--- config.mk ---
export PLATFORM = ihp-sg13g2
export DESIGN_NAME = div_fp
export DESIGN_NICKNAME = d
export VERILOG_FILES = /design/src/rtl/fp_pkg.sv /design/src/rtl/div_fp_mant.sv /design/src/rtl/div_fp.sv
export SDC_FILE = /design/constraint.sdc
export NUM_CORES = 1
export LEC_CHECK = 0
export BUFFER_PORTS_ARGS = -buffer_cell sg13g2_buf_4
export CAP_MARGIN = 5
export CORE_MARGIN = 22
export CORE_UTILIZATION = 59
export DETAILED_ROUTE_END_ITERATION = 10
export GPL_TIMING_DRIVEN = 0
export PLACE_DENSITY = 0.95
export SYNTH_ARGS = -nofsm -noshare
export SYNTH_HDL_FRONTEND = slang
export SYNTH_HIERARCHICAL = 1
export SYNTH_SLANG_ARGS = --single-unit
--- constraint.sdc ---
create_clock -name clk -period 2.4 [get_ports clk]
set_clock_uncertainty 0.05 [all_clocks]
set_input_delay 0 -clock clk [delete_from_list [all_inputs] [get_ports clk]]
set_output_delay 0 -clock clk [all_outputs]
set_load 0.02 [all_outputs]
--- src/rtl/fp_pkg.sv ---
`default_nettype none
// ============================================================================
// Module   : fp_pkg
// Brief    : Shared FP format constants, flag indices, divider FSM states and
//            operand decode helpers for the FP datapath.
// Revision : 1.0 - initial release
// ============================================================================
package fp_pkg;

    localparam int MANTISA_WIDTH  = 23;
    localparam int EXPONENT_WIDTH = 8;
    localparam int FP_WIDTH       = MANTISA_WIDTH + EXPONENT_WIDTH + 1;
    localparam int BIAS           = 2 ** (EXPONENT_WIDTH - 1) - 1;

    localparam int FLAG_N = 3;
    localparam int FLAG_Z = 2;
    localparam int FLAG_C = 1;
    localparam int FLAG_V = 0;

    typedef enum logic [1:0] {
        ST_IDLE   = 2'd0,
        ST_DIVIDE = 2'd1,
        ST_FINISH = 2'd2
    } div_state_t;

    typedef struct packed {
        logic                      sign;
        logic [EXPONENT_WIDTH-1:0] exp;
        logic [MANTISA_WIDTH-1:0]  frac;
    } fp_t;

    function automatic fp_t fp_unpack(input logic [FP_WIDTH-1:0] x);
        return fp_t'(x);
    endfunction

    // No denormal support: only an all-zero exponent and fraction is zero.
    function automatic logic fp_is_zero(input fp_t x);
        return (x.exp == '0) && (x.frac == '0);
    endfunction

    function automatic logic [3:0] fp_flags(input logic n, input logic z, input logic v);
        logic [3:0] f;
        f         = 4'b0000;
        f[FLAG_N] = n;
        f[FLAG_Z] = z;
        f[FLAG_C] = 1'b0;
        f[FLAG_V] = v;
        return f;
    endfunction

endpackage
`default_nettype wire

--- src/rtl/div_fp_mant.sv ---
`default_nettype none
// ============================================================================
// Module   : div_mant_restoring
// Brief    : Restoring shift-subtract mantissa divider, one quotient bit per step.
// Revision : 1.0 - initial release
// ============================================================================
module div_mant_restoring
    import fp_pkg::*;
#(
    parameter int MANT_WIDTH = MANTISA_WIDTH
) (
    input  logic                  clk,
    input  logic                  rst_n,
    input  logic                  load,
    input  logic                  step,
    input  logic [MANT_WIDTH:0]   mant_a,
    input  logic [MANT_WIDTH:0]   mant_b,
    output logic [MANT_WIDTH+1:0] q,
    output logic                  last
);

    localparam int                c_cnt_w = $clog2(MANT_WIDTH + 2);
    localparam logic [c_cnt_w-1:0] c_last = c_cnt_w'(MANT_WIDTH + 1);

    // Remainder stays below 2*divisor, so one spare bit carries the trial sign.
    logic [MANT_WIDTH+2:0] r_rem;
    logic [MANT_WIDTH:0]   r_div;
    logic [MANT_WIDTH:0]   r_q;
    logic [c_cnt_w-1:0]    r_count;

    logic [MANT_WIDTH+2:0] w_trial;
    logic                  w_ge;

    assign w_trial = r_rem - {2'b00, r_div};
    assign w_ge    = ~w_trial[MANT_WIDTH+2];
    // Quotient including the bit resolved by the current step.
    assign q       = {r_q, w_ge};
    assign last    = (r_count == c_last);

    always_ff @(posedge clk or negedge rst_n) begin
        if (!rst_n) begin
            r_rem   <= '0;
            r_div   <= '0;
            r_q     <= '0;
            r_count <= '0;
        end else if (load) begin
            r_rem   <= {2'b00, mant_a};
            r_div   <= mant_b;
            r_q     <= '0;
            r_count <= '0;
        end else if (step) begin
            r_rem   <= w_ge ? {w_trial[MANT_WIDTH+1:0], 1'b0} : {r_rem[MANT_WIDTH+1:0], 1'b0};
            r_q     <= {r_q[MANT_WIDTH-1:0], w_ge};
            r_count <= r_count + 1'b1;
        end
    end

endmodule
`default_nettype wire

--- src/rtl/div_fp.sv ---
`default_nettype none
// ============================================================================
// Module   : div_fp
// Brief    : Iterative FP divider res = a / b with start/done handshake, NZCV flags.
// Revision : 1.0 - initial release
// ============================================================================
module div_fp
    import fp_pkg::*;
(
    input  logic                clk,
    input  logic                rst_n,
    input  logic                start,
    input  logic [FP_WIDTH-1:0] a,
    input  logic [FP_WIDTH-1:0] b,
    output logic                busy,
    output logic                done,
    output logic [FP_WIDTH-1:0] res_div,
    output logic [3:0]          flags_div
);

    localparam logic signed [EXPONENT_WIDTH+1:0] c_exp_max = (EXPONENT_WIDTH+2)'((1 << EXPONENT_WIDTH) - 1);
    localparam logic signed [EXPONENT_WIDTH+1:0] c_bias    = (EXPONENT_WIDTH+2)'(BIAS);
    localparam logic signed [EXPONENT_WIDTH+1:0] c_one     = (EXPONENT_WIDTH+2)'(1);
    localparam logic signed [EXPONENT_WIDTH+1:0] c_zero    = '0;

    div_state_t                       r_state;
    logic                             r_sign;
    logic signed [EXPONENT_WIDTH+1:0] r_exp_base;

    fp_t                              w_a;
    fp_t                              w_b;
    logic                             w_a_zero;
    logic                             w_b_zero;
    logic                             w_sign;
    logic signed [EXPONENT_WIDTH+1:0] w_exp_base;
    logic                             w_load;
    logic                             w_step;
    logic [MANTISA_WIDTH+1:0]         w_q;
    logic                             w_last;
    logic                             w_norm_hi;
    logic [MANTISA_WIDTH-1:0]         w_norm_mant;
    logic signed [EXPONENT_WIDTH+1:0] w_norm_exp;

    assign w_a        = fp_unpack(a);
    assign w_b        = fp_unpack(b);
    assign w_a_zero   = fp_is_zero(w_a);
    assign w_b_zero   = fp_is_zero(w_b);
    assign w_sign     = w_a.sign ^ w_b.sign;
    assign w_exp_base = $signed({2'b00, w_a.exp}) - $signed({2'b00, w_b.exp}) + c_bias;

    assign w_load = (r_state == ST_IDLE) && start && !w_a_zero && !w_b_zero;
    assign w_step = (r_state == ST_DIVIDE);

    div_mant_restoring #(
        .MANT_WIDTH (MANTISA_WIDTH)
    ) u_mant (
        .clk    (clk),
        .rst_n  (rst_n),
        .load   (w_load),
        .step   (w_step),
        .mant_a ({1'b1, w_a.frac}),
        .mant_b ({1'b1, w_b.frac}),
        .q      (w_q),
        .last   (w_last)
    );

    // Quotient lies in [1/2, 2): drop one extra bit when it is >= 1.
    assign w_norm_hi   = w_q[MANTISA_WIDTH+1];
    assign w_norm_mant = w_norm_hi ? w_q[MANTISA_WIDTH:1] : w_q[MANTISA_WIDTH-1:0];
    assign w_norm_exp  = w_norm_hi ? r_exp_base : (r_exp_base - c_one);

    always_ff @(posedge clk or negedge rst_n) begin
        if (!rst_n) begin
            r_state    <= ST_IDLE;
            r_sign     <= 1'b0;
            r_exp_base <= '0;
            busy       <= 1'b0;
            done       <= 1'b0;
            res_div    <= '0;
            flags_div  <= '0;
        end else begin
            done <= 1'b0;
            case (r_state)
                ST_IDLE: begin
                    if (start) begin
                        r_sign     <= w_sign;
                        r_exp_base <= w_exp_base;
                        busy       <= 1'b1;
                        if (w_b_zero) begin
                            res_div   <= {w_sign, {EXPONENT_WIDTH{1'b1}}, {MANTISA_WIDTH{1'b0}}};
                            flags_div <= fp_flags(w_sign, 1'b0, 1'b1);
                            done      <= 1'b1;
                            r_state   <= ST_FINISH;
                        end else if (w_a_zero) begin
                            res_div   <= {w_sign, {EXPONENT_WIDTH{1'b0}}, {MANTISA_WIDTH{1'b0}}};
                            flags_div <= fp_flags(w_sign, 1'b1, 1'b0);
                            done      <= 1'b1;
                            r_state   <= ST_FINISH;
                        end else begin
                            r_state <= ST_DIVIDE;
                        end
                    end
                end
                ST_DIVIDE: begin
                    // Result is registered with the final quotient bit so done coincides with FINISH.
                    if (w_last) begin
                        done    <= 1'b1;
                        r_state <= ST_FINISH;
                        if (w_norm_exp >= c_exp_max) begin
                            res_div   <= {r_sign, {EXPONENT_WIDTH{1'b1}}, {MANTISA_WIDTH{1'b0}}};
                            flags_div <= fp_flags(r_sign, 1'b0, 1'b1);
                        end else if (w_norm_exp <= c_zero) begin
                            res_div   <= {r_sign, {EXPONENT_WIDTH{1'b0}}, {MANTISA_WIDTH{1'b0}}};
                            flags_div <= fp_flags(r_sign, 1'b1, 1'b0);
                        end else begin
                            res_div   <= {r_sign, w_norm_exp[EXPONENT_WIDTH-1:0], w_norm_mant};
                            flags_div <= fp_flags(r_sign, 1'b0, 1'b0);
                        end
                    end
                end
                ST_FINISH: begin
                    busy    <= 1'b0;
                    r_state <= ST_IDLE;
                end
                default: begin
                    busy    <= 1'b0;
                    r_state <= ST_IDLE;
                end
            endcase
        end
    end

endmodule
`default_nettype wire

==> summary.md <==
| Metric | Value |
|---|---|
| Status | finished, violations left |
| Failing checks | max-fanout violations, negative setup slack |
| CTS tree | done |
| Num tapcells | 0 |
| HPWL after detailed placement | 25.1 mm |
| Category of the worst setup path capture point | flip-flop |
| Wirelength, routed | 40.8 mm |
| Routed wire per std cell | 32.4 um |
| Max-slew violation count | 0 |
| Endpoints failing hold | 0 |
| Slowest stage cell, crit path | dfrbpq_2 |
| I/O pin count | between 100 and 150 |
| Max-fanout violation count | 1 |
| Seq/Total Area, Yosys | 0.447 |
| Fillcell total | 782 |
| Final worst-path cycle share | 1.06 |
| Final core utilization | 0.820 |
| Total congestion overflow | 0 |
| Clock latency on the worst-skew pair | 0.37 ns |
| Number of non-filler instances in the completed layout | 1259 |
| Arrival time at the worst endpoint | 2.70 ns |
| Total clock buffers created by CTS | 49 |
| Post-layout nets | 1328 |
| Post-route DRC | 0 |
| Clock Root Buffer | buf_8 |
| WL Metal2 | 19.8 mm |
| Number of instances in the synthesized netlist | 920 |
| Synth Cell Area | roughly 0.014 mm^2 |
| Largest delay contributor family on the critical path | compound AO/OA/AOI/OAI gates |
| DR iter-0 viols | about 960 |
| Total global-route track usage | 0.131 |
| Number of vias per cell after detailed routing | 7.06 |
| Worst IR drop on VDD | approximately 10 mV |
| Start-to-end type of the worst setup path | flip-flop to flip-flop |
| Placed cell count | 1089 |
| IO buf count | 103 |
| Sink Count | about 130 |
| Antenna violations before repair | 0 |
| Distinct cell type count after synthesis | 40 |
| Placement row count | 40 |
| Total vias in the final route | around 8900 |
| Total Metal3 wirelength after detailed routing | 15.1 mm |
| Die height | 198 um |
| Total Metal4 wirelength after detailed routing | between 5 and 6 mm |
| Library cell appearing most often on the critical path | o21ai_1 |
| Starting density of the core | 0.602 |
| Number of routed nets with antenna violations | 0 |
| Smallest setup slack after layout | -0.137 ns |
| Critical path data required time | 2.57 ns |
| Largest net degree at the start of global routing | 17 |
| CP cell instances | nor2b_2 > a221oi_1 > buf_2 > o21ai_1 > buf_1 > a221oi_1 > nand3b_1 > buf_2 > o21ai_1 > buf_1 > nand3_1 > o21ai_1 > xor2_1 > nand2_2 > xor2_1 > o21ai_1 |
| Power density over cell area | ~690 mW/mm^2 |
| Tightest slew margin relative to the limit | 0.850 |
| Gpl congestion | 0.536 |
| Max Root-Sink Buffers | 3 |
| Proportion of layout cells with a drive suffix above 1 | 0.170 |
| Post-route minimum period | 2.54 ns |
| DIE AREA | 0.0393 mm^2 |
| Transition time at the pin with the least slew margin | 0.377 ns |
| Longest individual stage delay on the worst path | approximately 0.20 ns |
| Die X-Extent | 198 um |
| Clock slew at reported path FFs | about 0.020 ns |
| Max-cap viol count | 0 |
| Total setup violations reported at the end of the flow | 18 |
| Startpoint type of the worst setup path | flip-flop |
| Area of the core | 0.0233 mm^2 |
| Number of flip-flops and latches in the synthesized netlist | 128 |
| Avg Cell Area, Syn | roughly 15 um^2 |
| Most used DFF post-synth | dfrbpq_1 |
| Global-route wire length before repair | between 50 and 60 mm |
| Leakage power summed over all cells | 455 nW |
| Max FO, Critical Path | 4 |
| Worst hold path class | input port to flip-flop |
| CP bufs+invs | 4 |
| Detailed-routing iteration count for the pre-antenna-repair pass | 7 |
| Max Fclk | 0.394 GHz |
| Area Growth Syn to Fin | 36.2% |
| Diodes inserted | 0 |
| Number of global-route vias before repair | 8039 |
| Count of synthesis-stage warnings from yosys | 4 |
| CTS H-Tree Depth | 5 |
[final timing paths]
path	start	to	slack, ns	cells after the start
setup reg to reg	u_mant/r_div[0]	u_mant/r_rem[16]	-0.14	16
max in group asynchronous	rst_n	u_mant/r_rem[12]	1.10	6
min in group asynchronous	rst_n	u_mant/r_rem[23]	0.37	3
hold / removal	a[27]	r_state[0]	0.02	5
setup / recovery	u_mant/r_div[0]	u_mant/r_rem[16]	-0.14	16
hold reg to reg	r_state[1]	busy	0.23	1
[flip-flops by register name, indices dropped and copies added, names as in the netlist]
name and cells:
r_sign 1, flags_div 3, u_mant/r_q 24, r_state 2, u_mant/r_div 24, busy 1, done 1, u_mant/r_rem 26
u_mant/r_count 5, r_exp_base 10, res_div 31
[cell usage after synthesis, drive strengths merged (4+ instances only)]
| library cell | count | area (um^2) |
|---|---|---|
| nor2b | 55 | 506 |
| a21oi | 103 | 945 |
| nor3 | 30 | 279 |
| nor2 | 36 | 261 |
| mux2 | 20 | 365 |
| dfrbpq | 128 | 6270 |
| nand2b | 17 | 160 |
| nor4 | 26 | 294 |
| a21o | 18 | 229 |
| nand4 | 14 | 152 |
| o21ai | 94 | 853 |
| nand3b | 8 | 102 |
| xnor2 | 52 | 755 |
| buf | 56 | 617 |
| nand2 | 125 | 936 |
| or4 | 4 | 58.1 |
| a221oi | 9 | 131 |
| and2 | 11 | 99.8 |
| inv | 45 | 247 |
| xor2 | 19 | 276 |
| a22oi | 14 | 152 |
| or2 | 5 | 45.4 |
| nand3 | 25 | 227 |
[layout by cell type (no fill, tap or decap), types with 7 or more instances in the layout]
cell type,count
buf_2,8
mux2_1,19
nor2_1,36
a22oi_1,14
nand2_2,8
nand3_1,25
xor2_1,19
o21ai_1,94
buf_16,16
nor4_1,19
nand2b_1,16
dfrbpq_1,123
and2_1,11
nor4_2,7
buf_1,151
buf_8,44
inv_1,44
a21oi_1,97
a21o_1,18
nand3b_1,8
nor2b_1,52
buf_4,111
a221oi_1,9
nand4_1,14
nand2_1,117
xnor2_1,52
nor3_1,29
dlygate4sd3_1,64
[timing repair]
item / CTS / global route
resized for setup: 11 / 18
hold endpoints to repair: 58 / 0
pin swaps: 11 / 31
setup endpoints to repair: 21 / 24
setup buffers: 30 / 48
hold buffers: 64 / 0
[kinds of logic after synthesis]
logic type      share of synthesized area
buf+inv                            0.0616
xor+xnor                           0.0735
simple gates                        0.226
mux                                0.0260
compound gates                      0.165
other cells                       0.00103
flops                               0.447
[power by group]
group	total, mW	internal (mW)	switching, mW
registers	4.60	4.08	0.519
logic	5.74	2.60	3.14
clock network	2.80	1.97	0.830
total	13.1	8.65	4.49
[final cells by class]
type / instances / area, um^2 / area share
Sequential cell: 128 / 6280 / 0.329
Buffer: 52 / 548 / 0.0287
Multi-Input combinational cell: 689 / 6970 / 0.365
Tie cell: 3 / 21.8 / 0.00114
Inverter: 45 / 247 / 0.0129
Timing Repair Buffer: 293 / 3540 / 0.185
Clock buffer: 49 / 1500 / 0.0787
[tightest hold or removal path, stage by stage]
cell     delay [ns]
buf_4          0.07
nor4_1         0.05
nand4_1        0.05
o21ai_1        0.10
o21ai_1        0.10
[metrics by stage]
stage / hold WS (ns) / setup TNS, ns / power, mW / setup WS, ns / instance area, um^2
floorplan: 0.0470 / 0 / 7.92 / 0.450 / 14000
global placement: 0.119 / 0 / 8.92 / 0.152 / 15500
detailed placement: 0.123 / -2.68 / 9.31 / -0.314 / 16000
CTS: 0.00857 / 0 / 12.5 / 0.00252 / 18800
global route: 0.0333 / -2.49 / 13.7 / -0.169 / 19100
finish: 0.0158 / -0.814 / 13.1 / -0.137 / 19100
[layer usage]
layer,GRT usage,part of all wire
Metal5,0,0.0015
Metal4,0.0171,0.14
Metal3,0.174,0.37
Metal2,0.358,0.49
Power figures use the tool's default switching activity.
